File: src/rtl/add3_sum_accum_if.sv
// Sum/convert bus between the adder stage, the accumulator and the display stage.
// The master drives sums and commands; the slave returns the accumulator and BCD result.
interface add3_sum_accum_if #(
  parameter int unsigned SUM_W      = 4,
  parameter int unsigned ACC_W      = 8,
  parameter int unsigned BCD_DIGITS = 3
);
  logic [SUM_W-1:0]        sum_in;
  logic                    sum_valid;
  logic                    sum_ready;
  logic                    clear;
  logic                    convert;
  logic [ACC_W-1:0]        acc;
  logic                    overflow;
  logic [4*BCD_DIGITS-1:0] bcd;
  logic                    bcd_valid;
  logic                    busy;

  modport master (
    output sum_in, sum_valid, clear, convert,
    input  sum_ready, acc, overflow, bcd, bcd_valid, busy
  );

  modport slave (
    input  sum_in, sum_valid, clear, convert,
    output sum_ready, acc, overflow, bcd, bcd_valid, busy
  );
endinterface

File: src/rtl/add3_sum_accum.sv
// Wrapping accumulator for adder sums with sticky overflow, plus a one-bit-per-clock
// shift-add-3 converter that turns an accumulator snapshot into packed BCD.
module add3_sum_accum #(
  parameter int unsigned SUM_W      = 4,
  parameter int unsigned ACC_W      = 8,
  parameter int unsigned BCD_DIGITS = 3
) (
  input logic                clk,
  input logic                reset,
  add3_sum_accum_if.slave    bus
);

  localparam int unsigned BcdW = 4 * BCD_DIGITS;
  localparam int unsigned CntW = $clog2(ACC_W + 1);

  typedef enum logic [0:0] {StIdle, StConv} state_e;

  state_e            state_q, state_d;
  logic [CntW-1:0]   cnt_q, cnt_d;
  logic [ACC_W-1:0]  acc_q, acc_d;
  logic [ACC_W-1:0]  bin_q, bin_d;
  logic [BcdW-1:0]   scr_q, scr_d;
  logic [BcdW-1:0]   scr_adj;
  logic [BcdW-1:0]   bcd_q, bcd_d;
  logic              ovf_q, ovf_d;
  logic              bv_q, bv_d;
  logic              accept;
  logic [ACC_W:0]    sum_ext;
  logic              last_iter;

  assign accept    = bus.sum_valid && (state_q == StIdle);
  assign sum_ext   = {1'b0, acc_q} + {{(ACC_W + 1 - SUM_W){1'b0}}, bus.sum_in};
  assign last_iter = (cnt_q == CntW'(ACC_W - 1));

  // Add-3 correction applied to every digit before each shift.
  always_comb begin
    scr_adj = scr_q;
    for (int i = 0; i < int'(BCD_DIGITS); i++) begin
      if (scr_q[4*i +: 4] >= 4'd5) begin
        scr_adj[4*i +: 4] = scr_q[4*i +: 4] + 4'd3;
      end
    end
  end

  always_comb begin
    state_d = state_q;
    cnt_d   = cnt_q;
    acc_d   = acc_q;
    bin_d   = bin_q;
    scr_d   = scr_q;
    bcd_d   = bcd_q;
    ovf_d   = ovf_q;
    bv_d    = bv_q;

    if (bus.clear) begin
      // Abort any conversion; the last published bcd stays on the display.
      state_d = StIdle;
      acc_d   = '0;
      ovf_d   = 1'b0;
      bv_d    = 1'b0;
    end else begin
      unique case (state_q)
        StIdle: begin
          if (accept) begin
            acc_d = sum_ext[ACC_W-1:0];
            bv_d  = 1'b0;
            if (sum_ext[ACC_W]) begin
              ovf_d = 1'b1;
            end
          end
          if (bus.convert) begin
            // Snapshot takes the post-accumulate value when both happen together.
            bin_d   = acc_d;
            scr_d   = '0;
            cnt_d   = '0;
            state_d = StConv;
          end
        end
        StConv: begin
          scr_d = {scr_adj[BcdW-2:0], bin_q[ACC_W-1]};
          bin_d = {bin_q[ACC_W-2:0], 1'b0};
          cnt_d = cnt_q + CntW'(1);
          if (last_iter) begin
            bcd_d   = scr_d;
            bv_d    = 1'b1;
            state_d = StIdle;
          end
        end
        default: state_d = StIdle;
      endcase
    end
  end

  always_ff @(posedge clk or posedge reset) begin
    if (reset) begin
      state_q <= StIdle;
      cnt_q   <= '0;
      acc_q   <= '0;
      bin_q   <= '0;
      scr_q   <= '0;
      bcd_q   <= '0;
      ovf_q   <= 1'b0;
      bv_q    <= 1'b0;
    end else begin
      state_q <= state_d;
      cnt_q   <= cnt_d;
      acc_q   <= acc_d;
      bin_q   <= bin_d;
      scr_q   <= scr_d;
      bcd_q   <= bcd_d;
      ovf_q   <= ovf_d;
      bv_q    <= bv_d;
    end
  end

  assign bus.sum_ready = (state_q == StIdle);
  assign bus.busy      = (state_q == StConv);
  assign bus.acc       = acc_q;
  assign bus.overflow  = ovf_q;
  assign bus.bcd       = bcd_q;
  assign bus.bcd_valid = bv_q;

endmodule

File: src/flat_wrapper.sv
// flat-port wrapper written by rule: the top's interface ports become plain ports
module add3_sum_accum_flat 
#(
  parameter int unsigned SUM_W      = 4,
  parameter int unsigned ACC_W      = 8,
  parameter int unsigned BCD_DIGITS = 3
)
  (clk, reset, bus_sum_in, bus_sum_valid, bus_clear, bus_convert, bus_sum_ready, bus_acc, bus_overflow, bus_bcd, bus_bcd_valid, bus_busy);
  add3_sum_accum_if #(.SUM_W(SUM_W), .ACC_W(ACC_W), .BCD_DIGITS(BCD_DIGITS)) bus_i ();
  input logic clk;
  input logic reset;
  input wire logic [$bits(bus_i.sum_in)-1:0] bus_sum_in;
  input wire logic [$bits(bus_i.sum_valid)-1:0] bus_sum_valid;
  input wire logic [$bits(bus_i.clear)-1:0] bus_clear;
  input wire logic [$bits(bus_i.convert)-1:0] bus_convert;
  output wire logic [$bits(bus_i.sum_ready)-1:0] bus_sum_ready;
  output wire logic [$bits(bus_i.acc)-1:0] bus_acc;
  output wire logic [$bits(bus_i.overflow)-1:0] bus_overflow;
  output wire logic [$bits(bus_i.bcd)-1:0] bus_bcd;
  output wire logic [$bits(bus_i.bcd_valid)-1:0] bus_bcd_valid;
  output wire logic [$bits(bus_i.busy)-1:0] bus_busy;
  assign bus_i.sum_in = bus_sum_in;
  assign bus_i.sum_valid = bus_sum_valid;
  assign bus_i.clear = bus_clear;
  assign bus_i.convert = bus_convert;
  assign bus_sum_ready = bus_i.sum_ready;
  assign bus_acc = bus_i.acc;
  assign bus_overflow = bus_i.overflow;
  assign bus_bcd = bus_i.bcd;
  assign bus_bcd_valid = bus_i.bcd_valid;
  assign bus_busy = bus_i.busy;
  add3_sum_accum #(.SUM_W(SUM_W), .ACC_W(ACC_W), .BCD_DIGITS(BCD_DIGITS)) u_core (.clk(clk), .reset(reset), .bus(bus_i));
endmodule
File: config.mk
export PLATFORM = ihp-sg13g2
export DESIGN_NAME = add3_sum_accum_flat
export DESIGN_NICKNAME = d
export VERILOG_FILES = /design/src/rtl/add3_sum_accum_if.sv /design/src/rtl/add3_sum_accum.sv /design/src/flat_wrapper.sv
export SDC_FILE = /design/constraint.sdc
export NUM_CORES = 1
export LEC_CHECK = 0
export BUFFER_PORTS_ARGS = -buffer_cell sg13g2_buf_1
export CAP_MARGIN = 20
export CORE_UTILIZATION = 45
export DETAILED_ROUTE_END_ITERATION = 10
export PLACE_DENSITY = 0.77
export SYNTH_ARGS = -nofsm -noshare
export SYNTH_HDL_FRONTEND = slang
export SYNTH_SLANG_ARGS = --single-unit
File: constraint.sdc
create_clock -name clk -period 1 [get_ports clk]
set_input_delay 0.05 -clock clk [delete_from_list [all_inputs] [get_ports clk]]
set_output_delay 0.05 -clock clk [all_outputs]
set_load 0.01 [all_outputs]
# Word level (Yosys, flattened, before mapping)
# Cells that the tools add are included.
[word_totals]
regBits = 47
input_bits = 9
output_inout_bits = 24
wordCells = 54
[op_classes]
add_sub_neg = 5
order_cmp = 3
eq_ne = 5
muxes = 24
n_bitwise = 2
n_reduce_logical = 7
[op_table]
columns = ["op", "n"]
rows = [
  ["2-to-1 mux 8 bit", 4],
  ["one-hot mux 12 bit (2 select lines)", 1],
  ["one-hot mux 8 bit (2 select lines)", 1],
  ["greater-or-equal comparator 4 x 3 -> 1 bit, second input constant", 3],
  ["2-to-1 mux 12 bit", 1],
  ["2-to-1 mux 4 bit", 3],
  ["2-to-1 mux 1 bit", 10],
  ["adder 8 x 4 -> 9 bit", 1],
  ["adder 4 x 2 -> 4 bit, second input constant", 2],
  ["one-hot mux 4 bit (2 select lines)", 1],
  ["AND reduction 3 bit", 2],
  ["adder 4 x 1 -> 4 bit, second input constant", 1],
  ["== test 4 x 3 -> 1 bit, second input constant", 1],
  ["!= test 2 bit, second input constant", 2],
  ["one-hot mux 1 bit (2 select lines)", 2],
  ["AND reduction 2 bit", 2],
  ["nonzero test 2 bit", 2],
  ["adder 3 x 2 -> 3 bit, second input constant", 1],
  ["2-to-1 mux 3 bit", 1],
  ["!= test 3 x 2 -> 1 bit, second input constant", 1],
  ["!= test 3 bit, second input constant", 1],
  ["NOT 1 bit", 2],
  ["logical AND 1 bit", 1],
]

# Depth between registers and ports, before layout
# Gate-level depths: netlist of the first run.
[depth]
ltp_word = 5
mapped_depth = 8
ltp_nobuf = 5

# Worst setup path before layout of the first run
# Ideal clock, no wire load.
[synth_path]
path_kind = "register to register"
startpoint = "register u_core.state_q (netlist: u_core.bus.busy)"
endpoint = "register u_core.ovf_q (netlist: u_core.bus.overflow)"
setup_time_ns = 0.125
t_arrival_ns = 0.962
required_ns = 0.875
slack_ns = -0.087
path_stages_with_launch = 8
path_buffers = 2
synth_period_minus_slack_ns = 1.087
path_cell_list = "dfrbpq_1 -> buf_8 -> nand2b_2 -> nor4_2 -> a22oi_1 -> buf_4 -> or3_1 -> a21oi_2"
[synth_via]
elab_chain_len = 4
elab_cells_between_ends = 5
classes_between = "eq/ne (1); bitwise (1); reduce/logical (3)"
[synth_lines]
columns = ["element", "line", "text"]
rows = [
  ["from (decl)", "add3_sum_accum.sv:18", "state_e state_q, state_d;"],
  ["from (signal assigned)", "add3_sum_accum.sv:96", "state_q <= StIdle;"],
  ["from (signal assigned)", "add3_sum_accum.sv:105", "state_q <= state_d;"],
  ["NOT 1 bit", "add3_sum_accum.sv:31", "assign accept = bus.sum_valid && (state_q == StIdle);"],
  ["logical AND 1 bit", "add3_sum_accum.sv:31", ""],
  ["nonzero test 2 bit (no line)", "n/a", ""],
  ["AND reduction 3 bit (no line) (*)", "n/a", ""],
  ["to (signal assigned)", "add3_sum_accum.sv:111", "ovf_q <= ovf_d;"],
  ["to (decl)", "add3_sum_accum.sv:25", "logic ovf_q, ovf_d;"],
]
# Every way passes the cells marked *; elsewhere a longest branch is shown, timed or not.
# A chain may end at the register's enable or synchronous reset.

# Worst setup path in the final report of the first run
[layout_path]
startpoint = "register u_core.acc_q[1] (netlist: u_core.bus.acc[1])"
endpoint = "register u_core.acc_q[3] (netlist: u_core.bus.acc[3])"
[layout_via]
elab_chain_len = 4
[layout_lines]
columns = ["element", "line", "text"]
rows = [
  ["from (decl)", "add3_sum_accum.sv:20", "logic [ACC_W-1:0] acc_q, acc_d;"],
  ["from (signal assigned)", "add3_sum_accum.sv:98", "acc_q <= '0;"],
  ["from (signal assigned)", "add3_sum_accum.sv:107", "acc_q <= acc_d;"],
  ["adder 8 x 4 -> 9 bit", "add3_sum_accum.sv:32", "assign sum_ext = {1'b0, acc_q} + {{(ACC_W + 1 - SUM_W){1'b0}}, bus.sum_in};"],
  ["2-to-1 mux 8 bit", "add3_sum_accum.sv:64", "if (accept) begin"],
  ["2-to-1 mux 8 bit", "add3_sum_accum.sv:62", "unique case (state_q)"],
  ["2-to-1 mux 8 bit", "add3_sum_accum.sv:55", "if (bus.clear) begin"],
]
# Every way passes these cells. The select of a mux whose other input is x is not followed.

==> results of run 1 <==
[flip-flops by register name, indices dropped and copies added, names as in the netlist]
name / cells
u_core.bin_q: 8
u_core.bus.acc: 8
u_core.bus.bcd: 12
u_core.bus.bcd_valid: 1
u_core.bus.busy: 1
u_core.bus.overflow: 1
u_core.cnt_q: 4
u_core.scr_q: 12
[placed cells by master, fill, tap and decap left out, types with 6 or more instances in the layout]
cell      count
a21oi_1      19
nand3_1      19
nand2_1      24
and3_1        6
o21ai_1      33
a21o_1        7
nor2_1       12
inv_1        21
dfrbpq_2      7
dfrbpq_1     40
nor3_1       11
buf_2        11
mux2_1        7
nor2_2       12
a21oi_2       6
or3_1         8
buf_8         7
a22oi_1      12
buf_1        90
buf_4        10
[where the power goes]
part	switching, W	internal, W
clock	0.000431	0.000401
combinational	0.000274	0.000221
sequential	0.0000781	0.00279
total	0.000783	0.00341
[worst max path at each step]
stage	slack [ns]	depth (start not counted)	to
finish	-0.06	6	u_core.bus.acc[3]$_DFFE_PP0P_
global route	-0.13	6	u_core.bin_q[5]$_DFFE_PP0P_
CTS	-0.04	5	u_core.bin_q[4]$_DFFE_PP0P_
detailed placement	-0.08	5	u_core.bus.acc[3]$_DFFE_PP0P_
global placement	-0.04	6	u_core.bin_q[7]$_DFFE_PP0P_
floorplan	-0.06	7	u_core.bus.overflow$_DFFE_PP0P_
[repair_timing]
action | 4_1_cts | 5_1_grt
resized for setup | 8 | 26
pin swaps | 15 | 11
endpoints found under the hold margin | 0 | 0
setup buffers | 10 | 7
setup endpoints to repair | 13 | 32
[through the flow]
| stage | instances | area (um^2) |
|---|---|---|
| 3_5_place_dp | 359 | 5160 |
| 2_1_floorplan | 283 | 4550 |
| 4_1_cts | 385 | 5430 |
| 3_3_place_gp | 359 | 5160 |
| 6_report | 389 | 5610 |
| 5_1_grt | 389 | 5610 |
[critical path, delay by kind of cell, from the launching register on]
family                 cells  cell delay (ns)
AOI/OAI and AO/OA          3             0.37
and+or+nand+nor            2             0.25
DFF                        1             0.19
buffers and inverters      1             0.12
[layer usage]
layer / global-route usage / share of wire / wire length (um) / vias to the layer above
Metal3: 0.0984 / 0.41 / 3550 / 51
Metal2: 0.166 / 0.56 / 4820 / 1044
Metal1: - / - / - / 1237
Metal4: 0.00257 / 0.021 / 182 / 0
Metal5: 0 / 0 / 0 / -
[cells by family after synthesis]
logic type             share of synthesized area
AND/OR/NAND/NOR                            0.217
buffers and inverters                     0.0599
XOR/XNOR                                  0.0224
flip-flops                                 0.507
AO/OA/AOI/OAI                              0.165
multiplexers                              0.0280
[layout make-up]
class	instances	area, um^2	area share
multi-input combinational	200	2060	0.367
sequential	47	2320	0.413
clock inverter	1	5.44	0.000970
clock buffer	15	174	0.0310
timing repair buffer	104	934	0.167
inverter	22	123	0.0220
==> results by group, run 1 <==
Run status
  – Status: complete, but fails checks
  – Failing checks: setup timing

Global route
  – Vias in the first global route: 2,300
  – Initial antenna violation count: 0
  – Pin count of the biggest net entering global routing: 9
  – First-pass GRT wire length: 13.6 mm
  – Total Routing Usage GR: 0.0648
  – Total grt overflow: 0

Synthesis
  – Post-Syn Instances: 283
  – Yosys reg bits: 47
  – Count leader, synth: dfrbpq_1
  – Commonest cells post-synth: dfrbpq_1 (47), o21ai_1 (33), nand2_1 (25), a21oi_1 (24), nor2_1 (24)
  – Ys flop type: dfrbpq_1
  – Synth area leaders: dfrbpq_1 (51%), o21ai_1 (6.6%), a21oi_1 (4.8%)
  – Netlist cell types: 29
  – Net count after synthesis: 292
  – Mapped Area: 0.00454 mm^2
  – Area leader, netlist: dfrbpq_1
  – Seq/Total Area, Yosys: 0.507
  – Yosys synthesis warning count: 1
  – Mapped Avg Cell Area: 16.0 um^2
  – Post-synth top area share: 0.507

Clock network
  – Cts-stage hold buffer count: 0
  – Worst skew pair latency: 0.23 ns
  – Clock-pin slew of the registers on the worst-case setup and hold paths: 0.05 ns
  – CTS buffer count: 9
  – Root buf cell: buf_4
  – Maximum buffer depth of the clock tree: 2
  – CTS H-tree lvls: 3
  – CTS Sinks: 47
  – CTS tree: done

Pwr
  – Leakage Power: 290 nW
  – Final Power: 0.00419 W
  – Worst vdd ir: 0.00779 V
  – Pwr/cell area: 747 mW/mm^2

Die
  – Horiz. Die Dim: 135 um
  – Ports: 33
  – TAP cells: 0
  – Initial core utilization: 0.463
  – Total die area: 0.0183 mm^2
  – Die Height: 135 um
  – Core Area: 0.00981 mm^2
  – Num rows: 26

STA
  – Max Fclk: 944 MHz
  – Hold slack final: 0.0376 ns
  – Setup ws final: -0.0599 ns
  – RSZ-0062 raised after global routing: yes
  – Hold Vio Cnt, Final: 0
  – Crit path time final: 1.06 ns
  – # setup viols final: 12
  – Worst Skew: 0.00874 ns
  – Fin crit share: 1.06
  – Setup TNS: -0.303 ns
  – Max-fanout violation count: 0
  – Rel. slew slack: 0.905
  – Slew @ Worst Pin: 0.239 ns
  – Pins Over Slew Limit: 0

Detailed routing
  – Via density per instance: 5.99
  – Residual DRC: 0
  – Vias: 2,332
  – WL final: 8.54 mm
  – Number of antenna-violating nets in the routed design: 0
  – Initial DRC Count: 134
  – WL per Instance: 22.0 um
  – First-pass DRT Iterations: 4

Setup path
  – Arrival @ worst endpoint: 1.17 ns
  – Worst Path Required: 1.11 ns
  – Worst r2r path cells: 6
  – Crit start category: register
  – Reg2reg start: u_core.bus.acc[1]$_DFFE_PP0P_
  – Crit path max fanout: 6
  – Reg2Reg Capture Point: u_core.bus.acc[3]$_DFFE_PP0P_
  – Slowest CP cell: a22oi_1
  – Worst reg-to-reg setup slack: -0.06 ns
  – Cells along the critical path: a22oi_1, or3_1, nand4_1, buf_2, a21o_1, a21oi_1
  – Crit path largest cell delay: 0.20 ns
  – Crit. End Element: register
  – Crit path kind: register to register
  – Critical path origin: u_core.bus.acc[1]$_DFFE_PP0P_

Placed design
  – HPWL Detailed: 6.35 mm
  – Placement Setup Slack: -0.0750 ns
  – Port bufs: 32
  – GP Congestion: 0.489

Finish
  – N_diodes: 0
  – Share of layout cells above drive strength 1: 0.157
  – Filler cell count: 551
  – Net count, final: 393
  – Area Overhead vs Synth: 23.6%
  – Final core utilization: 0.572

Job
  – Max-Cap Viols: 0

Worst hold path
  – Hold Path Class: input pin to asynchronous set/reset pin
(Power assumes the default switching activity.)
==> run 2, diff against run 1 <==
- clock period: 1 -> 0.96 ns (I/O delays scaled with it)
==> run 2 against run 1 <==
Against the previous run: first-iteration DRC count increased by 17%; largest cell class unchanged; die area unchanged; sequential power increased by 4%; via count increased by 1.0%; register-to-register slack got worse by 0.04 ns; critical endpoint is now u_core.bin_q[2]$_DFFE_PP0P_; power increased by 4.7%; worst hold slack improved by 0.037 ns; the run still ends with setup timing unresolved.
==> results by group, run 2 (same netlist as run 1, synthesis figures left out) <==
Setup path
  – Worst Path Required: 1.08 ns (-0.03 ns)
  – Crit. End Element: register
  – Critical path's most frequent cell: nand3_1
  – Crit start category: register
  – Crit path max fanout: 5 (-1)
  – Arrival @ worst endpoint: 1.18 ns (about the same)
  – Slowest CP cell: dfrbpq_2
  – Crit path largest cell delay: 0.20 ns (about the same)
  – Cells along the critical path: a22oi_1, buf_1, o21ai_1, nand3_1, mux2_1, nand3_1
  – Crit path kind: register to register

STA
  – Worst Skew: 0.00851 ns (-0.000234 ns)
  – Slew @ Worst Pin: 0.255 ns (+0.0162 ns)
  – RSZ-0062 raised after global routing: yes
  – Setup ws final: -0.101 ns (-0.0406 ns)
  – Hold Vio Cnt, Final: 0 (unchanged)
  – Fin crit share: 1.10 (+0.0448)
  – Crit path time final: 1.06 ns (+0.000646 ns)
  – # setup viols final: 16 (+4)
  – Max-fanout violation count: 0 (unchanged)
  – Rel. slew slack: 0.898 (-0.00646)
  – Max Fclk: 943 MHz (about the same)
  – Pins Over Slew Limit: 0 (unchanged)
  – Hold slack final: 0.0748 ns (+0.0372 ns)

Run status
  – Status: complete, but fails checks
  – Failing checks: setup timing

Placed design
  – GP Congestion: 0.488 (-0.22%)
  – Port bufs: 32 (unchanged)
  – HPWL Detailed: 6.39 mm (+0.62%)
  – Placement Cell Area: 0.00523 mm^2 (+1.5%)
  – Placement Setup Slack: -0.111 ns (-0.0363 ns)

Finish
  – Commonest non-fill, non-tap cells in the layout: buf_1 (89), dfrbpq_1 (43), o21ai_1 (33), inv_1 (21), nand2_1 (21)
  – Final core utilization: 0.590 (+0.0179)
  – Most common cell after layout, fill and taps aside: buf_1
  – Net count, final: 400 (+1.8%)
  – Finished Cell Area: 0.00579 mm^2 (+3.1%)
  – Filler cell count: 528 (-4.2%)
  – Share of layout cells above drive strength 1: 0.180 (+0.0229)
  – N_diodes: 0 (unchanged)
  – Area Overhead vs Synth: 27.4%

Detailed routing
  – Initial DRC Count: 157 (+17%)
  – WL Metal4: 330 um (+81%)
  – WL Metal3: 3.64 mm (+2.5%)
  – Via density per instance: 5.96 (-0.51%)
  – WL final: 8.82 mm (+3.3%)
  – Residual DRC: 0 (unchanged)
  – WL per Instance: 22.3 um (+1.7%)
  – Vias: 2,356 (+1.0%)
  – Metal2 wire length: 4.86 mm (+0.83%)
  – Number of antenna-violating nets in the routed design: 0 (unchanged)
  – First-pass DRT Iterations: 4 (unchanged)

Global route
  – Total Routing Usage GR: 0.0678 (+0.00303)
  – Initial antenna violation count: 0 (unchanged)
  – First-pass GRT wire length: 14.2 mm (+4.8%)
  – Pin count of the biggest net entering global routing: 9 (unchanged)
  – Vias in the first global route: 2,423 (+5.3%)
  – Total grt overflow: 0 (unchanged)

Die
  – Horiz. Die Dim: 135 um (unchanged)
  – Ports: 33 (unchanged)
  – Core Area: 0.00981 mm^2 (unchanged)
  – Die Height: 135 um (unchanged)
  – Num rows: 26 (unchanged)
  – TAP cells: 0 (unchanged)
  – Initial core utilization: 0.463 (unchanged)
  – Total die area: 0.0183 mm^2 (unchanged)

Clock network
  – Root buf cell: buf_4
  – CTS Sinks: 47 (unchanged)
  – CTS H-tree lvls: 3 (unchanged)
  – CTS buffer count: 9 (unchanged)
  – Cts-stage hold buffer count: 0 (unchanged)
  – Maximum buffer depth of the clock tree: 2 (unchanged)
  – Clock-pin slew of the registers on the worst-case setup and hold paths: 0.05 ns (about the same)
  – CTS tree: done
  – Worst skew pair latency: 0.23 ns (about the same)

Pwr
  – Worst vdd ir: 0.00801 V (+2.8%)
  – Leakage Power: 285 nW (-1.8%)
  – Pwr/cell area: 758 mW/mm^2 (+1.5%)

Worst hold path
  – Hold Path Class: input pin to asynchronous set/reset pin

Job
  – Max-Cap Viols: 0 (unchanged)
==> run 2: changes by cell type in the layout (fill, tap and decap cells not counted), moves of 2 or more <==
cell / before / now
buf_2: 11 / 15
nand2_2: 1 / 4
dfrbpq_1: 40 / 43
nor4_2: 2 / 4
buf_16: 1 / 3
dfrbpq_2: 7 / 4
nor4_1: 2 / 0
nand2_1: 24 / 21
==> run 2: power breakdown <==
part | total [W] | switching (W) | internal (W)
clock | 0.000853 | 0.000446 | 0.000407
combinational | 0.000567 | 0.000304 | 0.000263
sequential | 0.00297 | 0.0000730 | 0.00290
==> run 2: path summary, 6_finish.rpt <==
check,from,to,cells past startpoint,slack (ns)
max,u_core.bus.acc[0]$_DFFE_PP0P_,u_core.bin_q[2]$_DFFE_PP0P_,6,-0.10
min,reset,u_core.scr_q[7]$_DFFE_PP0P_,2,0.07
max reg2reg,u_core.bus.acc[0]$_DFFE_PP0P_,u_core.bin_q[2]$_DFFE_PP0P_,6,-0.10
min reg2reg,u_core.bin_q[1]$_DFFE_PP0P_,u_core.bin_q[1]$_DFFE_PP0P_,2,0.29
max in group asynchronous,reset,u_core.bus.bcd[9]$_DFFE_PP0P_,4,0.52
min in group clk,bus_clear,u_core.bin_q[1]$_DFFE_PP0P_,4,0.12
==> run 2: critical path, delay by kind of cell (launching register included) <==
family / cells / cell delay (ns)
mux: 1 / 0.18
buf+inv: 1 / 0.11
flops: 1 / 0.20
simple gates: 2 / 0.22
compound gates: 2 / 0.24
==> run 2: timing repair <==
item,4_1_cts,5_1_grt
pin swaps,13,22
gates cloned,0,0
setup endpoints to repair,37,43
resized for setup,16,27
hold endpoints to repair,0,0
setup buffers,8,8
==> run 2: final cells by class <==
type / count / area (um^2) / share of cell area
Sequential cell: 47 / 2310 / 0.399
Multi-Input combinational cell: 200 / 2100 / 0.362
Timing Repair Buffer: 111 / 1090 / 0.187
Clock buffer: 14 / 167 / 0.0288
Inverter: 22 / 123 / 0.0213
Clock inverter: 1 / 5.44 / 0.000940
==> run 2: layer usage <==
metal,GRT usage,share of wire,vias up
Metal1,-,-,1247
Metal3,0.102,0.41,56
Metal4,0,0.037,0
Metal2,0.178,0.55,1053
Metal5,0,0,-
==> run 2: per-stage QoR <==
stage / total power, W / std cells / setup TNS (ns)
global placement: 0.00347 / 365 / -0.645
detailed placement: 0.00349 / 365 / -1.24
floorplan: 0.00327 / 283 / -0.523
CTS: 0.00436 / 388 / -0.800
global route: 0.00456 / 395 / -2.97
finish: 0.00439 / 395 / -0.929
==> run 3, diff against run 2 <==
- PLACE_DENSITY: 0.77 -> 0.68
- RECOVER_POWER: unset -> 50
==> run 3 against run 2 <==
Against the previous run: the flow still finishes with violations (setup timing); first-iteration DRC count down 34%; clock power fell by 2%; combinational power is 6.5% lower; non-clock buffer count fell by 4; power fell by 1.1%; sequential share of layout area is 0.82 points higher; cell area down 1.8%; routed wire length shrank 6.6%; die area stayed put; utilization fell by 1.1 points; final cell count is 1.0% lower; register-to-register slack improved by 0.02 ns; largest cell class unchanged.
==> results by group, run 3 (same netlist as run 1, synthesis figures left out) <==
Finish
  – Finished Cell Area: 0.00568 mm^2 (-1.8%)
  – Commonest non-fill, non-tap cells in the layout: buf_1 (88), dfrbpq_1 (40), o21ai_1 (33), nand2_1 (25), inv_1 (22)
  – Most common cell after layout, fill and taps aside: buf_1
  – N_diodes: 0 (unchanged)
  – Share of layout cells above drive strength 1: 0.171 (-0.00839)
  – Area Overhead vs Synth: 25.2%
  – Final core utilization: 0.579 (-0.0105)
  – Filler cell count: 544 (+3.0%)
  – Net count, final: 396 (-1.0%)
  – Reg area: 0.00232 mm^2 (+0.24%)
  – Multi-input combinational cell area: 0.00209 mm^2 (-0.35%)
  – Layout Cells excl Fill: 391 (-1.0%)

STA
  – Hold slack final: 0.137 ns (+0.0625 ns)
  – Setup TNS: -0.644 ns (+0.285 ns)
  – # setup viols final: 15 (-1)
  – Setup ws final: -0.0820 ns (+0.0185 ns)
  – RSZ-0062 raised after global routing: yes
  – Fin crit share: 1.09 (-0.0193)
  – Rel. slew slack: 0.903 (+0.00462)
  – Crit path time final: 1.04 ns (-0.0185 ns)
  – Worst Skew: 0.00614 ns (-0.00237 ns)
  – Hold Vio Cnt, Final: 0 (unchanged)
  – Pins Over Slew Limit: 0 (unchanged)
  – Max Fclk: 960 MHz (+1.8%)
  – Max-fanout violation count: 0 (unchanged)
  – Slew @ Worst Pin: 0.243 ns (-0.0116 ns)

Run status
  – Status: complete, but fails checks
  – Failing checks: setup timing

Global route
  – Total grt overflow: 0 (unchanged)
  – First-pass GRT wire length: 13.0 mm (-8.8%)
  – Initial antenna violation count: 0 (unchanged)
  – Vias in the first global route: 2,274 (-6.1%)
  – Total Routing Usage GR: 0.0616 (-0.00617)
  – Pin count of the biggest net entering global routing: 9 (unchanged)

Worst hold path
  – Hold Path Class: input pin to asynchronous set/reset pin

Job
  – Max-Cap Viols: 0 (unchanged)

Clock network
  – Root buf cell: buf_4
  – CTS H-tree lvls: 3 (unchanged)
  – CTS tree: done
  – Maximum buffer depth of the clock tree: 2 (unchanged)
  – CTS Sinks: 47 (unchanged)
  – Cts-stage hold buffer count: 0 (unchanged)
  – CTS buffer count: 9 (unchanged)
  – Worst skew pair latency: 0.23 ns (about the same)
  – Clock-pin slew of the registers on the worst-case setup and hold paths: 0.05 ns (about the same)

Placed design
  – HPWL Detailed: 6.21 mm (-2.9%)
  – Placement Cell Area: 0.00522 mm^2 (-0.35%)
  – GP Congestion: 0.477 (-2.3%)
  – DP Cell Count: 364 (-0.27%)
  – Port bufs: 32 (unchanged)

Setup path
  – Worst Path Required: 1.06 ns (-0.02 ns)
  – Crit. End Element: register
  – Arrival @ worst endpoint: 1.14 ns (-0.04 ns)
  – Crit path kind: register to register
  – Critical path origin: u_core.bus.busy$_DFF_PP0_
  – Crit start category: register
  – Reg2reg start: u_core.bus.busy$_DFF_PP0_
  – Crit path max fanout: 6 (+1)

Pwr
  – Leakage Power: 285 nW (+0.25%)
  – Pwr/cell area: 764 mW/mm^2 (+0.69%)
  – Worst vdd ir: 0.00476 V (-41%)

Die
  – Ports: 33 (unchanged)
  – Num rows: 26 (unchanged)
  – Initial core utilization: 0.463 (unchanged)
  – Horiz. Die Dim: 135 um (unchanged)
  – Core Area: 0.00981 mm^2 (unchanged)
  – Die Height: 135 um (unchanged)
  – Total die area: 0.0183 mm^2 (unchanged)
  – TAP cells: 0 (unchanged)

Detailed routing
  – Residual DRC: 0 (unchanged)
  – Initial DRC Count: 104 (-34%)
  – Metal2 wire length: 4.57 mm (-5.8%)
  – WL Metal4: 120 um (-64%)
  – Number of antenna-violating nets in the routed design: 0 (unchanged)
  – WL Metal3: 3.55 mm (-2.4%)
  – Vias: 2,289 (-2.8%)
  – WL final: 8.24 mm (-6.6%)
  – Via density per instance: 5.85 (-1.8%)
  – First-pass DRT Iterations: 4 (unchanged)
  – WL per Instance: 21.1 um (-5.6%)
## run 3: cell type report
class	count	area share
inverter	22	0.0220
clock buffer	14	0.0294
multi-input combinational	200	0.368
timing repair buffer	107	0.173
sequential	47	0.407
clock inverter	1	0.000958
## run 3: worst max-delay path, stage by stage, from the launching register on
cell and delay, ns:
dfrbpq_2 0.20, nand2b_2 0.12, nor4_2 0.14, a22oi_1 0.12, buf_2 0.13, xnor2_1 0.11
o21ai_1 0.09
## run 3: repair_timing
action | 4_1_cts | 5_1_grt
resized for setup | 8 | 32
setup buffers | 7 | 5
endpoints found under the setup margin | 29 | 42
hold endpoints to repair | 0 | 0
pin swaps | 14 | 14
## run 3: report_power, final
part,internal [W],switching [W]
combinational,0.000239,0.000291
clock,0.000406,0.000429
sequential,0.00290,0.0000738
## run 3: metal layers
metal   part of all wire  vias to the layer above  global-route usage
Metal3              0.43                       37              0.0945
Metal4             0.015                        0                   0
Metal1                 -                     1241                   -
Metal5                 0                        -                   0
Metal2              0.55                     1011               0.159
## run 3: through the flow
step           power (W)  setup slack, ns
2_1_floorplan    0.00327           -0.104
3_3_place_gp     0.00346          -0.0944
3_5_place_dp     0.00348           -0.131
4_1_cts          0.00433          -0.0856
5_1_grt          0.00452           -0.139
6_report         0.00434          -0.0820
## run 3: final timing paths
check | endpoint | slack, ns | cells after the start
hold reg to reg | u_core.bin_q[1]$_DFFE_PP0P_ | 0.30 | 2
hold / removal | u_core.scr_q[10]$_DFFE_PP0P_ | 0.14 | 2
min in group clk | u_core.bus.overflow$_DFFE_PP0P_ | 0.18 | 3
max in group asynchronous | u_core.bin_q[1]$_DFFE_PP0P_ | 0.28 | 4
setup reg to reg | u_core.bin_q[5]$_DFFE_PP0P_ | -0.08 | 6
setup / recovery | u_core.bin_q[5]$_DFFE_PP0P_ | -0.08 | 6
